### config.mk
export PLATFORM = asap7
export DESIGN_NAME = poly_voice_mixer
export DESIGN_NICKNAME = d
export VERILOG_FILES = /design/src/rtl/sound_pkg.sv /design/src/rtl/voice_wave_unit.sv /design/src/rtl/poly_voice_mixer.sv
export SDC_FILE = /design/constraint.sdc
export NUM_CORES = 1
export LEC_CHECK = 0
export BUFFER_PORTS_ARGS = -buffer_cell BUFx2_ASAP7_75t_R
export CAP_MARGIN = 40
export CORE_UTILIZATION = 25
export CORNER = TC
export DETAILED_ROUTE_END_ITERATION = 8
export PLACE_DENSITY = 0.4
export SYNTH_ARGS = -nofsm -noshare
export SYNTH_HDL_FRONTEND = slang
export SYNTH_HIERARCHICAL = 1
export SYNTH_MINIMUM_KEEP_SIZE = 0
export SYNTH_SLANG_ARGS = --single-unit
### constraint.sdc
# times in ps, capacitances in fF
create_clock -name clk -period 830 [get_ports clk]
set_input_delay 166 -clock clk [delete_from_list [all_inputs] [get_ports clk]]
set_output_delay 166 -clock clk [all_outputs]
set_load 3 [all_outputs]
### src/rtl/sound_pkg.sv
// Shared definitions for the sound path: waveform codes, mixer FSM states, noise LFSR.
package sound_pkg;

  localparam logic [2:0] WAVE_SQU = 3'd0;
  localparam logic [2:0] WAVE_SAW = 3'd1;
  localparam logic [2:0] WAVE_TRI = 3'd2;
  localparam logic [2:0] WAVE_NOI = 3'd3;

  typedef enum logic [1:0] {
    ST_IDLE  = 2'd0,
    ST_SWEEP = 2'd1,
    ST_OUT   = 2'd2
  } mix_state_e;

  // Galois LFSR x^16+x^14+x^13+x^11+1, shifting right
  localparam logic [15:0] LFSR_SEED = 16'hACE1;
  localparam logic [15:0] LFSR_TAPS = 16'hB400;

  function automatic logic [15:0] lfsr_step(input logic [15:0] s);
    return (s >> 1) ^ (s[0] ? LFSR_TAPS : 16'h0000);
  endfunction

endpackage

### src/rtl/voice_wave_unit.sv
// Combinational waveform shaper: phase/wave/volume/noise -> one voice's contribution.
module voice_wave_unit
  import sound_pkg::*;
#(
  parameter int unsigned PHASE_W  = 16,
  parameter int unsigned SAMPLE_W = 16,
  parameter int unsigned VOL_W    = 2
) (
  input  logic [PHASE_W-1:0]  phase,
  input  logic [2:0]          wave,
  input  logic [VOL_W-1:0]    vol,
  input  logic [15:0]         lfsr,
  output logic [SAMPLE_W-1:0] contrib_c
);

  localparam int unsigned VOL_MAX = (1 << VOL_W) - 1;

  logic [PHASE_W-1:0]  tri_fold;
  logic [PHASE_W-1:0]  tri_dbl;
  logic [SAMPLE_W-1:0] raw;
  logic [VOL_W-1:0]    shift_amt;

  // Select raw waveform, then attenuate by a right shift (max volume = no shift)
  always_comb begin
    tri_fold  = phase[PHASE_W-1] ? ~phase : phase;
    tri_dbl   = tri_fold << 1;
    raw       = '0;
    case (wave)
      WAVE_SQU: raw = phase[PHASE_W-1] ? '1 : '0;
      WAVE_SAW: raw = phase[PHASE_W-1 -: SAMPLE_W];
      WAVE_TRI: raw = tri_dbl[PHASE_W-1 -: SAMPLE_W];
      WAVE_NOI: raw = lfsr[15 -: SAMPLE_W];
      default:  raw = '0;
    endcase
    shift_amt = VOL_W'(VOL_MAX) - vol;
    contrib_c = raw >> shift_amt;
  end

endmodule

### src/rtl/poly_voice_mixer.sv
// Multi-voice oscillator bank and mixer; one voice per clock after each sample tick.
module poly_voice_mixer
  import sound_pkg::*;
#(
  parameter int unsigned NUM_VOICES = 4,
  parameter int unsigned PHASE_W    = 16,
  parameter int unsigned SAMPLE_W   = 16,
  parameter int unsigned VOL_W      = 2,
  parameter int unsigned MIX_MODE   = 0
) (
  input  logic                          clk,
  input  logic                          rst,
  input  logic                          tick,
  input  logic                          cmd_valid,
  output logic                          cmd_ready,
  input  logic [$clog2(NUM_VOICES)-1:0] cmd_voice,
  input  logic [PHASE_W-1:0]            cmd_step,
  input  logic [2:0]                    cmd_wave,
  input  logic [VOL_W-1:0]              cmd_vol,
  input  logic                          cmd_gate,
  output logic [SAMPLE_W-1:0]           sample_out,
  output logic                          sample_valid,
  output logic                          busy,
  output logic                          overrun
);

  localparam int unsigned VIDX_W = $clog2(NUM_VOICES);
  localparam int unsigned ACC_W  = SAMPLE_W + VIDX_W;
  localparam logic [VIDX_W-1:0] LAST_VOICE = VIDX_W'(NUM_VOICES - 1);

  logic [PHASE_W-1:0]    step_q  [NUM_VOICES];
  logic [PHASE_W-1:0]    phase_q [NUM_VOICES];
  logic [2:0]            wave_q  [NUM_VOICES];
  logic [VOL_W-1:0]      vol_q   [NUM_VOICES];
  logic [NUM_VOICES-1:0] gate_q;

  mix_state_e          state_q, state_d;
  logic [VIDX_W-1:0]   voice_q;
  logic [ACC_W-1:0]    acc_q;
  logic [15:0]         lfsr_q;
  logic [SAMPLE_W-1:0] contrib_c;
  logic [SAMPLE_W-1:0] mix_c;
  logic                cmd_accept_c;

  assign cmd_accept_c = cmd_valid && (state_q == ST_IDLE);

  voice_wave_unit #(
    .PHASE_W (PHASE_W),
    .SAMPLE_W(SAMPLE_W),
    .VOL_W   (VOL_W)
  ) u_wave (
    .phase    (phase_q[voice_q]),
    .wave     (wave_q[voice_q]),
    .vol      (vol_q[voice_q]),
    .lfsr     (lfsr_q),
    .contrib_c(contrib_c)
  );

  // Final mix: clamp the wide sum, or divide it by the voice count
  always_comb begin
    mix_c = acc_q[SAMPLE_W-1:0];
    if (MIX_MODE == 0) begin
      if (acc_q[ACC_W-1:SAMPLE_W] != '0) mix_c = '1;
    end else begin
      mix_c = SAMPLE_W'(acc_q >> VIDX_W);
    end
  end

  // Sweep sequencing: IDLE -> one SWEEP cycle per voice -> OUT -> IDLE
  always_comb begin
    state_d = state_q;
    case (state_q)
      ST_IDLE:  if (tick) state_d = ST_SWEEP;
      ST_SWEEP: if (voice_q == LAST_VOICE) state_d = ST_OUT;
      ST_OUT:   state_d = ST_IDLE;
      default:  state_d = ST_IDLE;
    endcase
  end

  // State register
  always_ff @(posedge clk or negedge rst) begin
    if (!rst) state_q <= ST_IDLE;
    else      state_q <= state_d;
  end

  // Mix datapath, noise source and status outputs
  always_ff @(posedge clk or negedge rst) begin
    if (!rst) begin
      voice_q      <= '0;
      acc_q        <= '0;
      lfsr_q       <= LFSR_SEED;
      sample_out   <= '0;
      sample_valid <= 1'b0;
      busy         <= 1'b0;
      cmd_ready    <= 1'b1;
      overrun      <= 1'b0;
    end else begin
      sample_valid <= 1'b0;
      busy         <= (state_d != ST_IDLE);
      cmd_ready    <= (state_d == ST_IDLE);
      if (tick && (state_q != ST_IDLE)) overrun <= 1'b1;
      case (state_q)
        ST_IDLE: begin
          if (tick) begin
            voice_q <= '0;
            acc_q   <= '0;
            lfsr_q  <= lfsr_step(lfsr_q);
          end
        end
        ST_SWEEP: begin
          if (gate_q[voice_q]) acc_q <= acc_q + ACC_W'(contrib_c);
          voice_q <= voice_q + VIDX_W'(1);
        end
        ST_OUT: begin
          sample_out   <= mix_c;
          sample_valid <= 1'b1;
        end
        default: ;
      endcase
    end
  end

  // Voice registers: written by commands in IDLE, phases advanced during SWEEP
  always_ff @(posedge clk or negedge rst) begin
    if (!rst) begin
      for (int unsigned i = 0; i < NUM_VOICES; i++) begin
        step_q[i]  <= '0;
        phase_q[i] <= '0;
        wave_q[i]  <= '0;
        vol_q[i]   <= '0;
      end
      gate_q <= '0;
    end else if (cmd_accept_c) begin
      step_q[cmd_voice] <= cmd_step;
      wave_q[cmd_voice] <= cmd_wave;
      vol_q[cmd_voice]  <= cmd_vol;
      gate_q[cmd_voice] <= cmd_gate;
      if (!gate_q[cmd_voice] && cmd_gate) phase_q[cmd_voice] <= '0;
    end else if ((state_q == ST_SWEEP) && gate_q[voice_q]) begin
      phase_q[voice_q] <= phase_q[voice_q] + step_q[voice_q];
    end
  end

endmodule

==> flow_summary.yaml, run 1 <==
run_status:
  status: "complete, no violations"
synth:
  async_flop_share_pct: 100.0
  synth_cell_types: 52
  syn-mean-instance-area_sq_um: 0.1435
  postSynthCellCount: 1386
  synth_area_sq_um: 198.9
  ys_seq_area_share_pct: 40.02
  ys.flop_type: "DFFASRHQNx1"
  yosys_warnings: 33
  synth_seq_cells: 210
worst_setup_path:
  reg2reg_setup_slack_ps: 42
  cp_num_buf_inv: 2
  crit_required_ps: 894
  timing.rr.start: "voice_q[0]$_DFFE_PN0P_"
  worstPathCellList: "BUFx3 -> BUFx10 -> AND2x2 -> AO211x2 -> NAND2x1 -> XOR2x2 -> AND4x1 -> OR4x1 -> OA211x2 -> AO21x2 -> AO22x1 -> AO221x1 -> OA211x2 -> OR4x1 -> AND3x1 -> OA211x2 -> OA21x2 -> XNOR2x2 -> AND2x2"
  cp-start-kind: "flip-flop"
  cp_top_family: "compound AO/OA/AOI/OAI gates"
  reg2reg_to: "acc_q[17]$_DFFE_PN0P_"
  critPathArrivalTime_ps: 852
  slowest_stage: "DFFASRHQNx1"
  crit_top_cell: "OA211x2"
  critical_path.max_stage_delay_ps: 106
  reg2reg_depth: 19
  crit_path_end_kind: "flip-flop"
  crit_fanout: 59
  worstSetupPathType: "flip-flop to flip-flop"
routing:
  wl_m4_um: 213
  wl_m3_um: 2338
  postRouteAntennaNets: 0
  wire_per_inst_um: 2.555
  vias_per_cell: 7.149
  wl_m2_um: 2104
  firstDrtPassIters: 4
  num_vias: 13260
  totalWireLength_um: 4739
  drc: 0
  drtIter0Drc: 356
clock_tree:
  cts_tree: "done"
  hold_buffers: 0
  cts_num_sinks: 210
  cts_setup_buffers: 0
  max-clock-path-buffers: 3
  clkLatencyLatePin_ps: 89
  clk_pin_slew_ps: 16
  cts_inserted_buffers: 15
  htree_levels: 1
  cts_root_buffer: "BUFx8"
  post_cts_resized: 0
place:
  numPortBuffers: 47
  routabilityCongestion: 0.5506
  dpl.hpwl_um: 3222
finish:
  area_delta_synth_final_pct: 10.06
  layout-drive-gt1-share_pct: 27.23
  num-fill-cells: 3616
  layout_common_cells: "DFFASRHQNx1 (210), TIEHIx1 (210), AO21x1 (149), INVx1 (130), NOR2x1 (113)"
  final_nets: 1615
  num_antenna_cells: 0
min_path:
  whs_path_depth: 1
  hold_path_startpoint: "overrun$_DFFE_PN0P_"
  hold_end: "overrun$_DFFE_PN0P_"
  hold_class: "flip-flop to flip-flop"
sta:
  fin_crit_ps: 788.2
  setup-tns-final_ps: 0
  finalSetupViolCount: 0
  hold_viol_final: 0
  clock_skew_ps: 10.93
  drv_slew: 0
  max_freq_mhz: 1269
  slew_headroom_pct: 19.92
  min_period_over_period_pct: 94.96
  tightest_slew_ps: 256.3
  grt_setup_unrepaired: "no"
die:
  start_util_pct: 25.18
  die-area_sq_um: 912.5
  core_sq_um: 790.0
  die_w_um: 30.21
  io_pins: 48
  die_y_um: 30.21
  row_count: 104
global_routing:
  grt_pass1_wl_um: 7093
  gr-total-overflow: 0
  grt_pass1_vias: 11870
  grt_max_degree: 121
  grtUsageTotal_pct: 6.228
run:
  maxCapViolCount: 0
## synthesized netlist by cell type (4+ instances only)
master,count,area share [%]
AND2x2,58,2.6
AND3x1,34,1.5
AND4x1,15,0.77
AO211x2,18,2.1
AO21x1,149,6.6
AO21x2,5,0.26
AO221x1,10,0.73
AO22x1,18,1.2
AO32x1,6,0.35
AO33x2,5,0.37
AOI211x1,7,0.62
AOI21x1,12,0.70
AOI22x1,25,1.8
BUFx2,68,2.5
BUFx3,21,0.92
BUFx6f,7,0.51
DFFASRHQNx1,210,40
INVx1,130,2.9
MAJx2,17,1.1
NAND2x1,88,3.9
NOR2x1,113,5.0
NOR3x1,4,0.32
OA211x2,58,3.4
OA21x2,46,2.4
OA22x2,4,0.29
OAI21x1,35,2.1
OAI22x1,60,4.4
OR2x2,42,1.8
OR3x1,15,0.66
OR4x1,7,0.36
XNOR2x2,38,3.1
XOR2x2,24,1.9
## layout make-up
class                   count  area, sq um  area share [%]
inverters                 134        5.934           2.710
multi-input cells         939        104.4           47.68
clock inverters             5       0.4666          0.2131
clock buffers              21        5.336           2.437
well taps                 261        7.611           3.476
repair buffers             75        6.415           2.930
tie cells                 210        9.185           4.195
flip-flops and latches    210        79.61           36.36
## cells by family (layout without fill, tap and decap cells)
logic type	Yosys count	count (layout)	synth area share, %
buffers and inverters	236	235	7.483
DFF	210	210	40.02
xor gates and xnor gates	66	66	5.350
other	1	210	0.02199
and+or+nand+nor	387	387	17.71
adders and majority gates	19	19	1.327
AOI/OAI and AO/OA	467	467	28.09
## registers in the layout (all words and copies together) (netlist names)
name          count
cmd_ready         1
sample_valid      1
acc_q            18
step_q           64
phase_q          64
state_q           2
lfsr_q           16
vol_q             8
gate_q            4
wave_q           12
voice_q           2
busy              1
overrun           1
sample_out       16
## stage by stage
| stage | worst slack [ps] | hold slack (ps) | utilization (%) | area (sq um) | cells |
|---|---|---|---|---|---|
| floorplan | 16.21 | 53.57 | - | 208.1 | 1595 |
| global placement | 62.30 | 56.41 | 26.98 | 213.1 | 1829 |
| detailed placement | 57.56 | 56.62 | 26.98 | 213.1 | 1829 |
| CTS | 49.70 | 56.24 | 27.71 | 218.9 | 1855 |
| global route | 24.07 | 57.09 | 27.71 | 218.9 | 1855 |
| finish | 41.83 | 54.87 | 27.71 | 218.9 | 1855 |
## per-layer routing
metal	GRT usage (%)	share of wire, %	up-vias
M1	-	-	4951
M4	0.9781	4.5	49
M5	0.8255	1.7	0
M3	12.81	49	436
M2	15.56	44	7826
M7	0	0	-
M6	0	0	0
## how the worst max path moves through the flow
stage	start	endpoint	slack, ps	cells after the start
5_1_grt	voice_q[0]$_DFFE_PN0P_	acc_q[17]$_DFFE_PN0P_	24	22
3_5_place_dp	voice_q[0]$_DFFE_PN0P_	acc_q[17]$_DFFE_PN0P_	58	22
4_1_cts	voice_q[0]$_DFFE_PN0P_	acc_q[17]$_DFFE_PN0P_	50	22
3_3_place_gp	voice_q[0]$_DFFE_PN0P_	acc_q[17]$_DFFE_PN0P_	62	22
2_1_floorplan	voice_q[0]$_DFFE_PN0P_	acc_q[17]$_DFFE_PN0P_	16	26
6_report	voice_q[0]$_DFFE_PN0P_	acc_q[17]$_DFFE_PN0P_	42	19
Power of run 1 is not shown: default switching activity piles up to over one toggle a cycle in this logic, so the estimate is an artifact.
==> run 2: changes to the inputs <==
- SYNTH_HIERARCHICAL: 1 -> default
- SYNTH_MINIMUM_KEEP_SIZE: 0 -> default
==> flow_summary.yaml, run 2 <==
run_status:
  status: "complete, no violations"
die:
  io_pins: 48
  die_y_um: 30.71
  die-area_sq_um: 943.0
  die_w_um: 30.71
  row_count: 106
  start_util_pct: 25.11
  core_sq_um: 820.7
worst_setup_path:
  crit_path_end_kind: "flip-flop"
  crit_required_ps: 885
  critPathArrivalTime_ps: 802
  worstSetupPathType: "flip-flop to flip-flop"
  reg2reg_depth: 22
  cp-start-kind: "flip-flop"
  crit_fanout: 50
synth:
  synth_area_leaders: "DFFASRHQNx1 (39%), AO21x1 (6.4%), NOR2x1 (4.7%), OA211x2 (4.0%), NAND2x1 (3.8%)"
  postSynthCellCount: 1434
  yosysMostFrequentCell: "DFFASRHQNx1"
  ys_seq_area_share_pct: 38.64
  synth_area_sq_um: 206.0
  synth_common_cells: "DFFASRHQNx1 (210), AO21x1 (151), INVx1 (126), NOR2x1 (111), NAND2x1 (89)"
  synth_xor_area_share_pct: 4.062
  synth-simple-area-share_pct: 17.89
  synthAdderAreaFrac_pct: 1.861
  async_flop_share_pct: 100.0
  syn-mean-instance-area_sq_um: 0.1437
  synth_compound_area_share_pct: 30.94
  synth.largest_area_cell: "DFFASRHQNx1"
  synth_seq_cells: 210
  synth_cell_types: 48
  yosys_warnings: 1
  synth.top_cell.area_share_pct: 38.64
  ys.flop_type: "DFFASRHQNx1"
  synth_comb_area_leader: "compound AO/OA/AOI/OAI gates"
finish:
  num_antenna_cells: 0
  layout-drive-gt1-share_pct: 26.71
  num-fill-cells: 3856
  area_delta_synth_final_pct: 9.857
  reg.largest.list: "phase_q: 64 flops, step_q: 64 flops, acc_q: 18 flops"
  layout_common_cells: "DFFASRHQNx1 (210), TIEHIx1 (210), AO21x1 (151), INVx1 (126), NOR2x1 (111)"
  final_nets: 1664
routing:
  num_vias: 13890
  drc: 0
  postRouteAntennaNets: 0
  vias_per_cell: 7.287
  wire_per_inst_um: 2.694
  totalWireLength_um: 5134
  firstDrtPassIters: 4
  drtIter0Drc: 330
clock_tree:
  cts_inserted_buffers: 15
  clkLatencyLatePin_ps: 91
  cts_num_sinks: 210
  max-clock-path-buffers: 3
  htree_levels: 1
  cts_setup_buffers: 0
  post_cts_resized: 0
  cts_tree: "done"
  cts_root_buffer: "BUFx8"
  clk_pin_slew_ps: 15
  hold_buffers: 0
global_routing:
  grt_pass1_vias: 12780
  grtUsageTotal_pct: 6.507
  gr-total-overflow: 0
  grt_max_degree: 95
  grt_pass1_wl_um: 7663
sta:
  fin_crit_ps: 747.6
  grt_setup_unrepaired: "no"
  hold_viol_final: 0
  slew_headroom_pct: 22.41
  setup-tns-final_ps: 0
  finalSetupViolCount: 0
  drv_slew: 0
  max_freq_mhz: 1338
  min_period_over_period_pct: 90.08
  clock_skew_ps: 12.67
  tightest_slew_ps: 248.3
place:
  routabilityCongestion: 0.5554
  dpl.hpwl_um: 3691
  numPortBuffers: 47
min_path:
  whs_path_depth: 1
  hold_class: "flip-flop to flip-flop"
run:
  maxCapViolCount: 0
-- run 2: area by class of cell --
| type | count | area (sq um) | area share [%] |
|---|---|---|---|
| multi-input cells | 999 | 112.8 | 49.84 |
| flip-flops and latches | 210 | 79.61 | 35.17 |
| tie cells | 210 | 9.185 | 4.058 |
| well taps | 266 | 7.757 | 3.427 |
| inverters | 128 | 5.657 | 2.499 |
| repair buffers | 68 | 5.570 | 2.461 |
| clock buffers | 21 | 5.351 | 2.364 |
| clock inverters | 4 | 0.4082 | 0.1804 |
-- run 2: kinds of logic after synthesis --
kind of cell / after synthesis
simple gates: 406
flops: 210
fa+ha+maj: 27
other cells: 1
buf+inv: 224
xor+xnor: 52
compound gates: 514
-- run 2: worst paths after layout --
check	from	endpoint	slack, ps
max in group asynchronous	rst	lfsr_q[11]$_DFFE_PN1P_	545
worst max-delay path	voice_q[0]$_DFFE_PN0P_	phase_q[31]$_DFFE_PN0P_	82
min in group asynchronous	rst	sample_valid$_DFF_PN0_	82
worst max register to register	voice_q[0]$_DFFE_PN0P_	phase_q[31]$_DFFE_PN0P_	82
worst min-delay path	overrun$_DFFE_PN0P_	overrun$_DFFE_PN0P_	55
worst min register to register	overrun$_DFFE_PN0P_	overrun$_DFFE_PN0P_	55
-- run 2: through the flow --
step	area, sq um	util [%]	cells	hold WS (ps)	setup slack [ps]
2_1_floorplan	215.4	-	1643	53.57	4.154
3_3_place_gp	220.6	26.88	1881	55.59	98.16
3_5_place_dp	220.6	26.88	1881	55.63	95.78
4_1_cts	226.4	27.58	1906	55.33	81.57
5_1_grt	226.4	27.58	1906	57.51	57.47
6_report	226.4	27.58	1906	55.04	82.37
-- run 2: metal layers --
layer	vias up	routed length, um	global-route usage [%]
M3	399	2540	13.57
M7	-	0	0
M5	0	103	1.005
M1	5201	-	-
M6	0	0	0
M2	8234	2280	16.05
M4	55	209	0.8814
-- run 2: critical path, stage by stage (launching register included) --
cell and delay [ps]:
DFFASRHQNx1 67, BUFx6f 38, NAND2x1 15, OA211x2 41, OR2x2 30, AND2x2 24
FAx1 44, INVx1 17, MAJx2 31, MAJx2 31, FAx1 32, INVx1 14
MAJx2 29, AO221x1 28, OA211x2 38, AO21x1 24, MAJx2 31, MAJx2 29
MAJx2 31, MAJx2 29, MAJx2 28, XNOR2x2 34, OAI22x1 16
Power of run 2 is left out for the same reason.
==> run 3: changes to the inputs <==
- ABC_AREA: default -> 1
- TNS_END_PERCENT: default -> 20
==> flow_summary.yaml, run 3 <==
run_status:
  status: "finished, violations left"
  violations: "slew limit"
synth:
  ys_seq_area_share_pct: 38.33
  synth_area_sq_um: 207.7
  synth.top_cell.area_share_pct: 38.33
  synth_cell_types: 42
  synth_common_cells: "NOR2x1 (242), INVx1 (215), DFFASRHQNx1 (210), AO21x1 (140), OAI21x1 (128)"
  syn-mean-instance-area_sq_um: 0.1360
  async_flop_share_pct: 100.0
  yosys_warnings: 1
  ys.flop_type: "DFFASRHQNx1"
  yosysMostFrequentCell: "NOR2x1"
  synth_seq_cells: 210
  postSynthCellCount: 1527
  synth.largest_area_cell: "DFFASRHQNx1"
  synth_area_leaders: "DFFASRHQNx1 (38%), NOR2x1 (10%), OAI21x1 (7.2%), AO21x1 (5.9%), AOI21x1 (5.1%)"
finish:
  reg.largest.list: "phase_q: 64 flops, step_q: 64 flops, acc_q: 18 flops"
  num_antenna_cells: 0
  num-fill-cells: 3846
  final_common_cell: "NOR2x1"
  area_delta_synth_final_pct: 10.33
  layout-drive-gt1-share_pct: 13.16
  layout_common_cells: "NOR2x1 (242), INVx1 (215), DFFASRHQNx1 (210), TIEHIx1 (210), AO21x1 (140)"
  final_nets: 1778
  design_area_sq_um: 229.1
sta:
  max_freq_mhz: 1381
  slew_headroom_pct: -8.566
  setup-tns-final_ps: 0
  hold_viol_final: 0
  clock_skew_ps: 7.185
  tightest_slew_ps: 347.4
  fin_crit_ps: 724.2
  drv_slew: 25
  grt_setup_unrepaired: "no"
  min_period_over_period_pct: 87.25
  finalSetupViolCount: 0
  worst_slack_ps: 105.8
routing:
  firstDrtPassIters: 4
  vias_per_cell: 6.926
  drtIter0Drc: 220
  num_vias: 14000
  drc: 0
  totalWireLength_um: 5218
  wire_per_inst_um: 2.582
  postRouteAntennaNets: 0
worst_setup_path:
  crit_fanout: 26
  slowest_stage: "DFFASRHQNx1"
  critPathArrivalTime_ps: 791
  crit_path_end_kind: "flip-flop"
  cp-start-kind: "flip-flop"
  worstSetupPathType: "flip-flop to flip-flop"
  worstPathCellList: "INVx4 -> NOR2x1 -> INVx3 -> NOR2x1 -> INVx1 -> NAND2x1 -> AOI21x1 -> BUFx3 -> AOI21x1 -> INVx1 -> AOI21x1 -> OAI21x1 -> NAND2x1 -> NOR2x1 -> NAND2x1 -> NOR2x1 -> OAI21x1 -> AOI21x1 -> NAND2x1 -> AND2x4 -> NOR2x2"
  reg2reg_setup_slack_ps: 106
  crit_required_ps: 897
  critical_path.max_stage_delay_ps: 112
global_routing:
  grt_max_degree: 115
  gr-total-overflow: 0
  grtUsageTotal_pct: 6.502
  grt_pass1_vias: 12650
  grt_pass1_wl_um: 7765
clock_tree:
  hold_buffers: 0
  max-clock-path-buffers: 3
  clkLatencyLatePin_ps: 87
  cts_num_sinks: 210
  cts_inserted_buffers: 16
  clk_pin_slew_ps: 17
  cts_root_buffer: "BUFx8"
  post_cts_resized: 0
  htree_levels: 1
  cts_setup_buffers: 0
  cts_tree: "done"
place:
  placed_area_sq_um: 222.6
  pre_cts_slack_ps: 96.87
  dpl.hpwl_um: 3721
  routabilityCongestion: 0.5547
  numPortBuffers: 47
min_path:
  hold_class: "flip-flop to flip-flop"
die:
  start_util_pct: 25.21
  die_w_um: 30.82
  row_count: 106
  core_sq_um: 823.7
  die-area_sq_um: 949.9
  die_y_um: 30.82
  io_pins: 48
run:
  maxCapViolCount: 0
==> run 3: changes by cell type in the layout (fill, tap and decap cells not counted), sizes merged, moves of 36 or more <==
cell,previous run,this run
OA211,70,1
OAI21,48,128
INV,132,233
AOI21,21,90
NOR2,111,251
AND3,43,7
OR2,55,2
==> run 3: area by class of cell <==
cell class	instances	area, sq um	share of cell area (%)
tie	210	9.185	4.009
sequential	210	79.61	34.75
inverter	227	10.24	4.467
clock buffer	20	5.570	2.431
timing repair buffer	65	5.307	2.316
tap	266	7.757	3.386
clock inverter	7	0.9477	0.4136
multi-input combinational	1016	110.5	48.23
==> run 3: cells by family after synthesis <==
family	Yosys count	share of synthesized area (%)
XOR/XNOR	46	3.553
buffers and inverters	300	8.432
flip-flops	210	38.33
other	1	0.02106
AND/OR/NAND/NOR	458	21.45
adder cells (fa/ha/maj)	7	0.5827
AO/OA/AOI/OAI	505	27.63
==> run 3: through the flow <==
step                instances  utilization (%)  hold WS, ps
floorplan                1736                -        55.53
global placement         1994            27.02        58.63
detailed placement       1994            27.02        58.34
CTS                      2021            27.81        58.30
global route             2021            27.81        59.99
finish                   2021            27.81        58.27
==> run 3: worst paths after layout <==
kind	startpoint	endpoint	cells past startpoint
hold reg to reg	sample_out[10]$_DFFE_PN0P_	sample_out[10]$_DFFE_PN0P_	1
hold / removal	sample_out[10]$_DFFE_PN0P_	sample_out[10]$_DFFE_PN0P_	1
max in group asynchronous	rst	phase_q[57]$_DFFE_PN0P_	2
setup reg to reg	voice_q[1]$_DFFE_PN0P_	acc_q[17]$_DFFE_PN0P_	21
min in group asynchronous	rst	wave_q[4]$_DFFE_PN0P_	1
setup / recovery	voice_q[1]$_DFFE_PN0P_	acc_q[17]$_DFFE_PN0P_	21
==> run 3: layer usage <==
metal  vias up  wire (um)  global-route usage (%)
M1        5262          -                       -
M4          53        244                  0.9208
M7           -          0                       0
M6           0          0                       0
M5           0         80                  0.9058
M3         470       2489                   12.89
M2        8213       2403                   16.89
==> run 3: critical path, delay by kind of cell, from the launching register on <==
kind,cells,cell delay (ps)
AND/OR/NAND/NOR,10,193
buffers and inverters,5,209
AO/OA/AOI/OAI,6,161
flip-flops,1,112
Power of run 3 is left out for the same reason.
